## src/rtl/apb4_master_mux_if.sv

```systemverilog
// ---------------------------------------------------------------------------
// apb4_master_mux_if
// Bundles the request/response front end and the APB4 bus of apb4_master_mux.
//
// Signals:
//   req_valid/req_ready   request handshake (accepted when both are 1)
//   req_write/addr/wdata/strb/prot   request attributes
//   rsp_valid/rsp_rdata/rsp_err      single-cycle registered response
//   PSEL[NUM_SLV] PENABLE PWRITE PADDR PWDATA PSTRB PPROT   APB4 master outputs
//   PRDATA[NUM_SLV*DATA_WIDTH] PREADY[NUM_SLV] PSLVERR[NUM_SLV]  per-slave inputs
//
// Modports:
//   master : the APB4 master (drives req_ready, rsp_*, P* outputs)
//   slave  : the environment side (system requester + peripheral slaves)
// ---------------------------------------------------------------------------
interface apb4_master_mux_if #(
  parameter int unsigned ADDR_WIDTH = 32,
  parameter int unsigned DATA_WIDTH = 32,
  parameter int unsigned NUM_SLV    = 4
);
  localparam int unsigned STRB_WIDTH = DATA_WIDTH / 8;

  logic                          req_valid;
  logic                          req_ready;
  logic                          req_write;
  logic [ADDR_WIDTH-1:0]         req_addr;
  logic [DATA_WIDTH-1:0]         req_wdata;
  logic [STRB_WIDTH-1:0]         req_strb;
  logic [2:0]                    req_prot;

  logic                          rsp_valid;
  logic [DATA_WIDTH-1:0]         rsp_rdata;
  logic                          rsp_err;

  logic [NUM_SLV-1:0]            PSEL;
  logic                          PENABLE;
  logic                          PWRITE;
  logic [ADDR_WIDTH-1:0]         PADDR;
  logic [DATA_WIDTH-1:0]         PWDATA;
  logic [STRB_WIDTH-1:0]         PSTRB;
  logic [2:0]                    PPROT;
  logic [NUM_SLV*DATA_WIDTH-1:0] PRDATA;
  logic [NUM_SLV-1:0]            PREADY;
  logic [NUM_SLV-1:0]            PSLVERR;

  modport master (
    input  req_valid, req_write, req_addr, req_wdata, req_strb, req_prot,
    output req_ready,
    output rsp_valid, rsp_rdata, rsp_err,
    output PSEL, PENABLE, PWRITE, PADDR, PWDATA, PSTRB, PPROT,
    input  PRDATA, PREADY, PSLVERR
  );

  modport slave (
    output req_valid, req_write, req_addr, req_wdata, req_strb, req_prot,
    input  req_ready,
    input  rsp_valid, rsp_rdata, rsp_err,
    input  PSEL, PENABLE, PWRITE, PADDR, PWDATA, PSTRB, PPROT,
    output PRDATA, PREADY, PSLVERR
  );
endinterface

```

## src/rtl/apb4_master_mux.sv

```systemverilog
// ---------------------------------------------------------------------------
// apb4_master_mux
// APB4 master with an integrated address decoder for NUM_SLV slaves. Takes
// requests on a valid/ready front end, runs one SETUP/ACCESS transfer per
// request and returns one registered response pulse per request. Requests
// whose slave region is outside 0..NUM_SLV-1 get a decode-error response
// without touching the bus.
//
// Ports:
//   PCLK     in   bus clock, rising edge
//   PRESETn  in   asynchronous active-low reset
//   bus      apb4_master_mux_if.master (request, response and APB4 signals)
//
// Optional feature (compile-time macro APB_TIMEOUT_EN):
//   defined   : ACCESS is aborted with an error response after TIMEOUT_CYC
//               consecutive wait cycles of the selected slave
//   undefined : ACCESS waits for PREADY indefinitely
// ---------------------------------------------------------------------------
module apb4_master_mux #(
  parameter int unsigned ADDR_WIDTH   = 32,
  parameter int unsigned DATA_WIDTH   = 32,
  parameter int unsigned NUM_SLV      = 4,
  parameter int unsigned SLV_WIN_BITS = 12,
  parameter int unsigned TIMEOUT_CYC  = 16
) (
  input  logic              PCLK,
  input  logic              PRESETn,
  apb4_master_mux_if.master bus
);

  localparam int unsigned STRB_WIDTH = DATA_WIDTH / 8;
  localparam int unsigned SEL_W      = (NUM_SLV > 1) ? $clog2(NUM_SLV) : 1;

  if (!(DATA_WIDTH == 8 || DATA_WIDTH == 16 || DATA_WIDTH == 32)) begin : g_bad_dw
    $error("apb4_master_mux: DATA_WIDTH must be 8, 16 or 32");
  end
  if (NUM_SLV < 1 || NUM_SLV > 16) begin : g_bad_ns
    $error("apb4_master_mux: NUM_SLV must be 1..16");
  end
  if (TIMEOUT_CYC < 1 || TIMEOUT_CYC > 255) begin : g_bad_to
    $error("apb4_master_mux: TIMEOUT_CYC must be 1..255");
  end

  typedef enum logic [1:0] {
    S_IDLE,
    S_SETUP,
    S_ACCESS,
    S_DECERR
  } state_t;

  state_t                r_state;
  logic [SEL_W-1:0]      r_idx;
  logic [NUM_SLV-1:0]    r_psel;
  logic                  r_penable;
  logic                  r_pwrite;
  logic [ADDR_WIDTH-1:0] r_paddr;
  logic [DATA_WIDTH-1:0] r_pwdata;
  logic [STRB_WIDTH-1:0] r_pstrb;
  logic [2:0]            r_pprot;
  logic                  r_rsp_valid;
  logic [DATA_WIDTH-1:0] r_rsp_rdata;
  logic                  r_rsp_err;
`ifdef APB_TIMEOUT_EN
  localparam logic [7:0] TO_LAST = 8'(TIMEOUT_CYC - 1);
  logic [7:0]            r_wait;
`endif

  logic                  w_sel_ready;
  logic                  w_sel_err;
  logic [DATA_WIDTH-1:0] w_sel_rdata;
  logic [SEL_W-1:0]      w_dec_idx;
  logic                  w_dec_ok;
  logic [NUM_SLV-1:0]    w_dec_onehot;
  logic                  w_done;
  logic                  w_req_ready;
  logic                  w_accept;

  // Slave index is the SEL_W field above the window; the whole upper address
  // is range-checked so that aliases beyond the last slave decode as errors.
  assign w_dec_idx = bus.req_addr[SLV_WIN_BITS +: SEL_W];
  assign w_dec_ok  = ((bus.req_addr >> SLV_WIN_BITS) < ADDR_WIDTH'(NUM_SLV));

  always_comb begin
    w_dec_onehot = '0;
    for (int unsigned i = 0; i < NUM_SLV; i++) begin
      if (w_dec_idx == SEL_W'(i)) w_dec_onehot[i] = 1'b1;
    end
  end

  // Response mux from the slave latched at launch; other slaves are ignored.
  always_comb begin
    w_sel_ready = 1'b0;
    w_sel_err   = 1'b0;
    w_sel_rdata = '0;
    for (int unsigned i = 0; i < NUM_SLV; i++) begin
      if (r_idx == SEL_W'(i)) begin
        w_sel_ready = bus.PREADY[i];
        w_sel_err   = bus.PSLVERR[i];
        w_sel_rdata = bus.PRDATA[i*DATA_WIDTH +: DATA_WIDTH];
      end
    end
  end

  assign w_done      = (r_state == S_ACCESS) && w_sel_ready;
  assign w_req_ready = PRESETn && ((r_state == S_IDLE) || w_done);
  assign w_accept    = bus.req_valid && w_req_ready;

  always_ff @(posedge PCLK or negedge PRESETn) begin
    if (!PRESETn) begin
      r_state     <= S_IDLE;
      r_idx       <= '0;
      r_psel      <= '0;
      r_penable   <= 1'b0;
      r_pwrite    <= 1'b0;
      r_paddr     <= '0;
      r_pwdata    <= '0;
      r_pstrb     <= '0;
      r_pprot     <= '0;
      r_rsp_valid <= 1'b0;
      r_rsp_rdata <= '0;
      r_rsp_err   <= 1'b0;
`ifdef APB_TIMEOUT_EN
      r_wait      <= '0;
`endif
    end else begin
      r_rsp_valid <= 1'b0;

      case (r_state)
        S_IDLE: begin
          r_psel    <= '0;
          r_penable <= 1'b0;
        end
        S_SETUP: begin
          r_penable <= 1'b1;
          r_state   <= S_ACCESS;
`ifdef APB_TIMEOUT_EN
          r_wait    <= '0;
`endif
        end
        S_ACCESS: begin
          if (w_sel_ready) begin
            r_rsp_valid <= 1'b1;
            r_rsp_err   <= w_sel_err;
            if (!r_pwrite) r_rsp_rdata <= w_sel_rdata;
            r_penable   <= 1'b0;
            r_psel      <= '0;
            r_state     <= S_IDLE;
          end
`ifdef APB_TIMEOUT_EN
          else if (r_wait == TO_LAST) begin
            r_rsp_valid <= 1'b1;
            r_rsp_err   <= 1'b1;
            r_penable   <= 1'b0;
            r_psel      <= '0;
            r_state     <= S_IDLE;
          end else begin
            r_wait <= r_wait + 8'd1;
          end
`endif
        end
        S_DECERR: begin
          r_rsp_valid <= 1'b1;
          r_rsp_err   <= 1'b1;
          r_rsp_rdata <= '0;
          r_state     <= S_IDLE;
        end
        default: r_state <= S_IDLE;
      endcase

      // A launch overrides the IDLE fall-back above, which is what gives the
      // back-to-back path out of a completing ACCESS.
      if (w_accept) begin
        if (w_dec_ok) begin
          r_state  <= S_SETUP;
          r_idx    <= w_dec_idx;
          r_psel   <= w_dec_onehot;
          r_paddr  <= bus.req_addr;
          r_pwrite <= bus.req_write;
          r_pwdata <= bus.req_wdata;
          r_pstrb  <= bus.req_write ? bus.req_strb : '0;
          r_pprot  <= bus.req_prot;
        end else begin
          r_state  <= S_DECERR;
          r_psel   <= '0;
        end
      end
    end
  end

  assign bus.req_ready = w_req_ready;
  assign bus.rsp_valid = r_rsp_valid;
  assign bus.rsp_rdata = r_rsp_rdata;
  assign bus.rsp_err   = r_rsp_err;
  assign bus.PSEL      = r_psel;
  assign bus.PENABLE   = r_penable;
  assign bus.PWRITE    = r_pwrite;
  assign bus.PADDR     = r_paddr;
  assign bus.PWDATA    = r_pwdata;
  assign bus.PSTRB     = r_pstrb;
  assign bus.PPROT     = r_pprot;

endmodule

```

## src/flat_wrapper.sv

```systemverilog
// flat-port wrapper written by rule: the top's interface ports become plain ports
module apb4_master_mux_flat 
#(
  parameter int unsigned ADDR_WIDTH   = 32,
  parameter int unsigned DATA_WIDTH   = 32,
  parameter int unsigned NUM_SLV      = 4,
  parameter int unsigned SLV_WIN_BITS = 12,
  parameter int unsigned TIMEOUT_CYC  = 16
)
  (PCLK, PRESETn, bus_req_valid, bus_req_write, bus_req_addr, bus_req_wdata, bus_req_strb, bus_req_prot, bus_req_ready, bus_rsp_valid, bus_rsp_rdata, bus_rsp_err, bus_PSEL, bus_PENABLE, bus_PWRITE, bus_PADDR, bus_PWDATA, bus_PSTRB, bus_PPROT, bus_PRDATA, bus_PREADY, bus_PSLVERR);
  apb4_master_mux_if #(.ADDR_WIDTH(ADDR_WIDTH), .DATA_WIDTH(DATA_WIDTH), .NUM_SLV(NUM_SLV)) bus_i ();
  input  logic PCLK;
  input  logic PRESETn;
  input wire logic [$bits(bus_i.req_valid)-1:0] bus_req_valid;
  input wire logic [$bits(bus_i.req_write)-1:0] bus_req_write;
  input wire logic [$bits(bus_i.req_addr)-1:0] bus_req_addr;
  input wire logic [$bits(bus_i.req_wdata)-1:0] bus_req_wdata;
  input wire logic [$bits(bus_i.req_strb)-1:0] bus_req_strb;
  input wire logic [$bits(bus_i.req_prot)-1:0] bus_req_prot;
  output wire logic [$bits(bus_i.req_ready)-1:0] bus_req_ready;
  output wire logic [$bits(bus_i.rsp_valid)-1:0] bus_rsp_valid;
  output wire logic [$bits(bus_i.rsp_rdata)-1:0] bus_rsp_rdata;
  output wire logic [$bits(bus_i.rsp_err)-1:0] bus_rsp_err;
  output wire logic [$bits(bus_i.PSEL)-1:0] bus_PSEL;
  output wire logic [$bits(bus_i.PENABLE)-1:0] bus_PENABLE;
  output wire logic [$bits(bus_i.PWRITE)-1:0] bus_PWRITE;
  output wire logic [$bits(bus_i.PADDR)-1:0] bus_PADDR;
  output wire logic [$bits(bus_i.PWDATA)-1:0] bus_PWDATA;
  output wire logic [$bits(bus_i.PSTRB)-1:0] bus_PSTRB;
  output wire logic [$bits(bus_i.PPROT)-1:0] bus_PPROT;
  input wire logic [$bits(bus_i.PRDATA)-1:0] bus_PRDATA;
  input wire logic [$bits(bus_i.PREADY)-1:0] bus_PREADY;
  input wire logic [$bits(bus_i.PSLVERR)-1:0] bus_PSLVERR;
  assign bus_i.req_valid = bus_req_valid;
  assign bus_i.req_write = bus_req_write;
  assign bus_i.req_addr = bus_req_addr;
  assign bus_i.req_wdata = bus_req_wdata;
  assign bus_i.req_strb = bus_req_strb;
  assign bus_i.req_prot = bus_req_prot;
  assign bus_req_ready = bus_i.req_ready;
  assign bus_rsp_valid = bus_i.rsp_valid;
  assign bus_rsp_rdata = bus_i.rsp_rdata;
  assign bus_rsp_err = bus_i.rsp_err;
  assign bus_PSEL = bus_i.PSEL;
  assign bus_PENABLE = bus_i.PENABLE;
  assign bus_PWRITE = bus_i.PWRITE;
  assign bus_PADDR = bus_i.PADDR;
  assign bus_PWDATA = bus_i.PWDATA;
  assign bus_PSTRB = bus_i.PSTRB;
  assign bus_PPROT = bus_i.PPROT;
  assign bus_i.PRDATA = bus_PRDATA;
  assign bus_i.PREADY = bus_PREADY;
  assign bus_i.PSLVERR = bus_PSLVERR;
  apb4_master_mux #(.ADDR_WIDTH(ADDR_WIDTH), .DATA_WIDTH(DATA_WIDTH), .NUM_SLV(NUM_SLV), .SLV_WIN_BITS(SLV_WIN_BITS), .TIMEOUT_CYC(TIMEOUT_CYC)) u_core (.PCLK(PCLK), .PRESETn(PRESETn), .bus(bus_i));
endmodule
```

## config.mk

```make
export PLATFORM = asap7
export DESIGN_NAME = apb4_master_mux_flat
export DESIGN_NICKNAME = d
export VERILOG_FILES = /design/src/rtl/apb4_master_mux_if.sv /design/src/rtl/apb4_master_mux.sv /design/src/flat_wrapper.sv
export SDC_FILE = /design/constraint.sdc
export NUM_CORES = 1
export LEC_CHECK = 0
export ABC_AREA = 1
export BUFFER_PORTS_ARGS = -buffer_cell BUFx2_ASAP7_75t_R
export CORE_MARGIN = 1
export CORE_UTILIZATION = 45
export CORNER = WC
export CTS_BUF_LIST = BUFx8_ASAP7_75t_R
export CTS_CLUSTER_DIAMETER = 40
export CTS_CLUSTER_SIZE = 10
export DETAILED_ROUTE_END_ITERATION = 8
export GPL_ROUTABILITY_DRIVEN = 1
export PLACE_DENSITY_LB_ADDON = 0.12
export SLEW_MARGIN = 20
export SYNTH_ARGS = -nofsm -noshare
export SYNTH_HDL_FRONTEND = slang
export SYNTH_SLANG_ARGS = --single-unit
```

## constraint.sdc

```tcl
# times in ps, capacitances in fF
create_clock -name PCLK -period 400 [get_ports PCLK]
set_input_delay 80 -clock PCLK [delete_from_list [all_inputs] [get_ports PCLK]]
set_output_delay 80 -clock PCLK [all_outputs]
set_load 10 [all_outputs]
```

* Word level (Yosys, flattened, before mapping)
Cells that the tools add are included.
** Word-level totals
- Input port bits :: 211
- Output and inout bits :: 112
- Word-level logic and storage cells :: 76
- Bits in registers :: 115
** Cells by class
- Mux-type cells :: 34
- Reductions and logical operators :: 17
- Equality and inequality tests :: 12
- Order comparisons :: 1
** Operators by type and width (count)
- $mux W32 :: 6
- $pmux W32 S2 :: 1
- $lt A20 B3 Y1 const B :: 1
- $mux W4 :: 4
- $mux W1 :: 15
- $eq A2 B2 Y1 const B :: 6
- $reduce_and A2 Y1 :: 5
- $pmux W4 S2 :: 1
- $eq A2 B1 Y1 const B :: 3
- $logic_not A2 Y1 :: 3
- $mux W2 :: 3
- $pmux W2 S3 :: 1
- $reduce_bool A3 Y1 :: 2
- $pmux W1 S2 :: 2
- $reduce_bool A4 Y1 :: 1
- $logic_and A1 B1 Y1 :: 3
- $ne A3 B1 Y1 const B :: 1
- $pmux W1 S3 :: 1
- $reduce_and A3 Y1 :: 1
- $ne A2 B1 Y1 const B :: 1
- $ne A2 B2 Y1 const B :: 1
- $reduce_bool A2 Y1 :: 1
- $logic_or A1 B1 Y1 :: 1

* Logic depth before layout (Yosys ltp)
Gate-level depths: netlist of run 1.
- Depth after elaboration :: 11
- Mapped depth :: 10
- Gate-level depth less buffers :: 8

* Worst setup path before layout of run 1
OpenSTA, ideal clock, no wires.
- Path kind :: register -> register
- Start point :: register, netlist name u_core.bus.PADDR[12]
- End point :: register u_core.r_rsp_rdata[10] (netlist: u_core.bus.rsp_rdata[10])
- Slack :: -56.6 ps
- Buffers on the path :: 3
- Stages on the path, launching flop included :: 11
- Arrival time :: 420.4 ps
- Data required time :: 363.8 ps
- Path through :: DFFASRHQNx1 -> BUFx6f -> INVx2 -> NAND3x1 -> NAND2x1 -> NOR2x1 -> AOI21x1 -> BUFx3 -> BUFx6f -> NAND3x1 -> NAND2x1
** RTL lines
- end signal, assigned :: line apb4_master_mux.sv:144 : if (!r_pwrite) r_rsp_rdata <= w_sel_rdata;
- end, declared :: line apb4_master_mux.sv:61 : logic [DATA_WIDTH-1:0] r_rsp_rdata;

==> results.tsv, run 1 <==
metric	value	unit
Root Buffer	BUFx8	
Seq/Total Area, Yosys	0.435	
Yosys warnings	1	
Routability Congestion	0.557	
CP Launch Type	flop	
number of max-cap violations	0	
Critical Path RT	320	ps
Hold WC Path Type	in2reg	
setup ws final	-82.3	ps
mapped cell area	98.4	sq um
RSZ-0062 raised after global routing	yes	
Max VDD drop	3320	uV
Clk Latency, worst-skew pair	88	ps
Final nets	1364	
Final setup viols	115	
Vias/cell	6.36	
instance area at placement	132	sq um
f_max	2070	MHz
critical path type	reg2out	
hold slack	14.4	ps
Arr. time, crit path	402	ps
Setup Skew	5.43	ps
fin crit share	1.21	
number of fillers in the final layout	1149	
IO buf count	322	
Power Density	6480	nW/um^2
Starting Density	0.458	
Vias	8107	
Leak Pwr	1810	nW
final hold vios	0	
first-pass iteration count of the detailed router	3	
HPWL after detailed placement	1980	um
global-route wire length before repair	4030	um
area grow syn2layout	49.5	%
Antenna Nets Post-Route	0	
worst reg2reg startpoint	u_core.bus.PADDR[13]	
CTS tree	done	
crit path from	u_core.bus.PADDR[12]	
Row Count	54	
total global-route track usage	0.112	
Die H	16.8	um
largest net degree at the start of global routing	80	
status	complete, but fails checks	
Post-Syn Instances	653	
ANT cells	0	
DP Worst Slack	-51.1	ps
synthesized flop and latch total	113	
layout cell share with drive strength beyond 1	0.424	
Final min period	482	ps
DR iter-0 viols	126	
final instance area	147	sq um
Max Slew Vio Count	0	
CP Capture Point	bus_req_ready	
FF-to-FF path depth	11	
Routed WL	2670	um
clk sinks	113	
R2R Path End	u_core.bus.PWDATA[14]	
max_slew headroom	0.311	
total CTS buffers	17	
H-tree levels	4	
die width	16.8	um
Distinct cells, synth	23	
die area	282	sq um
grt ovf	0	
buffer levels on the longest clock path	2	
failing checks	setup timing	
wire per inst	2.10	um
vias in the first global route	7759	
final core utilization	0.684	
Slew @ Worst Pin	220	ps
core area	215	sq um
clk slew on worst S/H paths	23	ps
Ports	323	
Remaining DRCs	0	
R2R Setup Slk	-77	ps
Critical Path End Type	output pin	
average size of a mapped cell	0.151	sq um
CP max FO	4	
[per-stage QoR]
stage | instances | setup TNS, ps | total power, W
after floorplan | 765 | -2732 | 0.000574
after global placement | 1200 | -4251 | 0.000671
after detailed placement | 1200 | -4745 | 0.000674
after CTS | 1265 | -6828 | 0.000946
after global routing | 1274 | -9392 | 0.000981
final | 1274 | -7331 | 0.000954
[flip-flops by register name, indices dropped and copies added, names as in the netlist]
| register | cells |
|---|---|
| u_core.bus.PWRITE | 1 |
| u_core.bus.rsp_err | 1 |
| u_core.bus.PSTRB | 4 |
| u_core.bus.rsp_rdata | 32 |
| u_core.bus.PPROT | 3 |
| u_core.bus.PENABLE | 1 |
| u_core.bus.PADDR | 32 |
| u_core.bus.rsp_valid | 1 |
| u_core.bus.PWDATA | 32 |
| u_core.bus.PSEL | 4 |
| u_core.r_state | 2 |
[power by group]
group / internal [W] / leakage [nW] / switching (W)
registers: 0.000275 / 294 / 0.0000217
logic: 0.000135 / 1440 / 0.000269
clock network: 0.000128 / 78.5 / 0.000122
total: 0.000539 / 1810 / 0.000413
[critical path, stage by stage, from the launching register on]
cell	delay, ps
DFFASRHQNx1	95
BUFx3	40
BUFx6f	31
INVx4	13
NAND3x1	14
NAND2x1	22
OAI21x1	21
BUFx3	31
INVx2	12
BUFx6f	32
[per-layer routing]
metal  wire [um]  share of wire  GRT usage  up-vias
M1             -              -          -     3040
M2           914           0.34      0.239     4294
M3          1240           0.47      0.213      609
M4           347           0.13     0.0555      164
M5           163          0.061     0.0452        0
M6             0              0          0        0
M7             0              0          0        -
[cell type report]
cell class                      instances  area, sq um  share of cell area
Tap cell                              108         3.15              0.0214
Tie cell                              113         4.94              0.0336
Multi-Input combinational cell        371         47.7               0.324
Timing Repair Buffer                  419         38.6               0.262
Inverter                              117         5.29              0.0360
Clock buffer                           17         2.97              0.0202
Timing Repair inverter                  1       0.0875            0.000595
Clock inverter                         15         1.57              0.0107
Sequential cell                       113         42.8               0.291
[layout by cell type, fill, tap and decap left out, types with 2 or more instances in the layout]
cell type	n
INVx1	113
BUFx4f	4
NOR2x2	3
AND2x2	6
DFFASRHQNx1	113
TIEHIx1	113
BUFx8	17
BUFx3	18
AOI22x1	64
NAND3x2	4
INVx3	3
INVx4	6
INVx2	2
BUFx12f	25
NAND2x2	5
NAND3x1	85
NOR2x1	12
BUFx5	5
AOI21x1	35
AND2x4	18
NAND2x1	38
BUFx6f	26
BUFx2	337
AND3x1	3
BUFx16f	2
INVx5	7
AO21x1	32
BUFx10	2
OAI21x1	62
[worst min path at each step]
stage / startpoint / slack (ps) / cells past startpoint / to
2_1_floorplan: PRESETn / 52 / 0 / u_core.bus.PADDR[0]
3_3_place_gp: u_core.bus.PWDATA[5] / 81 / 1 / u_core.bus.PWDATA[5]
3_5_place_dp: u_core.bus.PADDR[7] / 82 / 1 / u_core.bus.PADDR[7]
4_1_cts: bus_req_addr[13] / 8 / 2 / u_core.bus.PSEL[1]
5_1_grt: bus_req_addr[12] / 11 / 2 / u_core.bus.PSEL[2]
6_report: bus_req_addr[13] / 14 / 2 / u_core.bus.PSEL[1]
[logic make-up (layout without fill, tap and decap cells)]
kind of cell | after synthesis | in the layout | synth area share
DFF | 113 | 113 | 0.435
other | 1 | 113 | 0.000444
buffers and inverters | 168 | 569 | 0.0996
and+or+nand+nor | 175 | 175 | 0.223
AOI/OAI and AO/OA | 196 | 196 | 0.242
[timing repair]
| item | CTS | global route |
|---|---|---|
| gates resized for setup | 95 | 43 |
| hold buffers | 0 | 0 |
| hold endpoints to repair | 0 | 0 |
| setup endpoints to repair | 116 | 116 |
| setup buffers | 20 | 5 |
| gates cloned | 13 | 4 |
| pin swaps | 10 | 5 |
[cell usage after synthesis]
| library cell | n | area [sq um] |
|---|---|---|
| AND2x2 | 23 | 2.01 |
| AND2x4 | 1 | 0.146 |
| AND3x1 | 3 | 0.262 |
| AO21x1 | 32 | 2.80 |
| AO221x1 | 1 | 0.146 |
| AO22x1 | 1 | 0.131 |
| AOI21x1 | 35 | 4.08 |
| AOI22x1 | 64 | 9.33 |
| BUFx2 | 25 | 1.82 |
| BUFx3 | 16 | 1.40 |
| BUFx4 | 1 | 0.102 |
| BUFx6f | 9 | 1.31 |
| DFFASRHQNx1 | 113 | 42.8 |
| INVx1 | 114 | 4.99 |
| INVx2 | 3 | 0.175 |
| NAND2x1 | 43 | 3.76 |
| NAND3x1 | 89 | 14.3 |
| NOR2x1 | 14 | 1.22 |
| NOR2x2 | 1 | 0.146 |
| OA21x2 | 1 | 0.102 |
| OAI21x1 | 62 | 7.23 |
| OR2x2 | 1 | 0.0875 |
| TIEHIx1 | 1 | 0.0437 |
Note: power is estimated with default switching activity, not from simulation.
==> inputs of run 2 (changes only) <==
- clock period: 400 -> 545 ps (I/O delays scaled with it)
==> results.tsv, run 2 (synthesized netlist as in run 1, its figures left out) <==
metric	value	unit	change
status	finished clean		was complete, but fails checks
Antenna Nets Post-Route	0		unchanged
total global-route track usage	0.104		was 0.112
f_max	1980	MHz	
GR Util M2	0.227		was 0.239
Row Count	54		unchanged
Arr. time, crit path	395	ps	was 402 ps
Final min period	504	ps	
CTS tree	done		unchanged
critical path type	reg2out		unchanged
Critical Path RT	436	ps	was 320 ps
area grow syn2layout	35.2	%	was 49.5%
wire per inst	1.98	um	was 2.10 um
clk sinks	113		unchanged
Clk Latency, worst-skew pair	88	ps	about the same
largest net degree at the start of global routing	77		was 80
Starting Density	0.458		unchanged
global-route wire length before repair	3760	um	was 4030 um
Vias/cell	6.35		was 6.36
layout cell share with drive strength beyond 1	0.374		was 0.424
number of fillers in the final layout	1203		was 1,149
core area	215	sq um	unchanged
Hold WC Path Type	in2async		was in2reg
Final Non-Filler Cells	1200		was 1,274
DP Cell Count	1164		was 1,200
hold slack	17.1	ps	was 14.4 ps
final hold vios	0		unchanged
total power	0.000668	W	was 0.000954 W
CP Launch Type	flop		unchanged
CP most frequent cell	NAND2x1		
GR peak layer	M2		unchanged
Slew @ Worst Pin	239	ps	was 220 ps
Vias	7614		was 8,107
most frequent cells in the layout	BUFx2, INVx1, DFFASRHQNx1, TIEHIx1, NAND3x1		unchanged
Final setup viols	0		was 115
slowest CP cell	DFFASRHQNx1		unchanged
max_slew headroom	0.253		was 0.311
FF+latch area	42.8	sq um	unchanged
Critical Path End Type	output pin		unchanged
H-tree levels	4		unchanged
RSZ-0062 raised after global routing	no		was yes
Multi-input gate area	45.7	sq um	was 47.7 sq um
CP max stage delay	93	ps	was 95 ps
Top delay family on crit path	buffers and inverters		unchanged
DR iter-0 viols	278		was 126
Ports	323		unchanged
CP max FO	6		was 4
setup TNS	0	ps	was -7331 ps
Routed WL	2380	um	was 2670 um
number of max-cap violations	0		unchanged
Final nets	1290		was 1,364
commonest non-fill, non-tap cell in the layout	BUFx2		unchanged
Root Buffer	BUFx8		unchanged
DP Worst Slack	24.9	ps	was -51.1 ps
M3 usage	0.185		was 0.213
first-pass iteration count of the detailed router	3		unchanged
Die H	16.8	um	unchanged
grt ovf	0		unchanged
total CTS buffers	17		unchanged
Setup Skew	5.06	ps	was 5.43 ps
IO buf count	322		unchanged
Max Slew Vio Count	0		unchanged
ANT cells	0		unchanged
HPWL after detailed placement	1820	um	was 1980 um
WP buf/inv	3		was 6
Max VDD drop	1840	uV	was 3320 uV
clk slew on worst S/H paths	24	ps	was 23 ps
Power Density	5020	nW/um^2	was 6480 nW/um^2
buffer levels on the longest clock path	2		unchanged
global-route M4 utilization	0.0588		was 0.0555
fin crit share	0.926		
setup ws final	40.5	ps	was -82.3 ps
die area	282	sq um	unchanged
worst path cell trace	BUFx6f > AND2x4 > NAND2x1 > NAND2x1 > OAI21x1 > INVx1 > BUFx2		was BUFx3 > BUFx6f > INVx4 > NAND3x1 > NAND2x1 > OAI21x1 > BUFx3 > INVx2 > BUFx6f
Remaining DRCs	0		unchanged
die width	16.8	um	unchanged
Leak Pwr	1340	nW	was 1810 nW
Routability Congestion	0.562		was 0.557
vias in the first global route	7347		was 7,759
## run 2: per-stage QoR
step / area [sq um] / util
3_3_place_gp: 127 / 0.593
4_1_cts: 132 / 0.616
6_report: 133 / 0.619
5_1_grt: 133 / 0.619
2_1_floorplan: 103 / -
3_5_place_dp: 127 / 0.593
## run 2: final timing paths
path | end | depth (start not counted) | start | slack, ps
worst max-delay path | bus_req_ready | 7 | u_core.bus.PADDR[12] | 41
max in group asynchronous | u_core.bus.PADDR[21] | 3 | PRESETn | 239
worst max register to register | u_core.bus.PWDATA[5] | 11 | u_core.bus.PADDR[12] | 50
worst min-delay path | u_core.bus.PADDR[30] | 1 | PRESETn | 17
worst min register to register | u_core.bus.PWDATA[29] | 1 | u_core.bus.PWDATA[29] | 82
min in group PCLK | u_core.bus.PSEL[1] | 2 | bus_req_addr[13] | 39
## run 2: routing by layer
layer / part of all wire / wire (um)
M3: 0.44 / 1040
M2: 0.35 / 839
M6: 0 / 0
M5: 0.069 / 165
M7: 0 / 0
M4: 0.14 / 334
## run 2: repair_timing
item                       4_1_cts  5_1_grt
setup endpoints to repair        1       19
setup buffers                    1        1
hold buffers                     0        0
resized for setup                0        0
## run 2: final cells by class
cell class	instances	share of cell area
Timing Repair Buffer	346	0.199
Tie cell	113	0.0371
Sequential cell	113	0.322
Inverter	117	0.0389
Clock buffer	17	0.0223
Clock inverter	15	0.0131
Multi-Input combinational cell	371	0.344
Tap cell	108	0.0237
## run 2: where the power goes
| part | switching [W] | internal [W] |
|---|---|---|
| clock network | 0.0000867 | 0.0000937 |
| registers | 0.0000160 | 0.000202 |
| logic | 0.000190 | 0.0000784 |
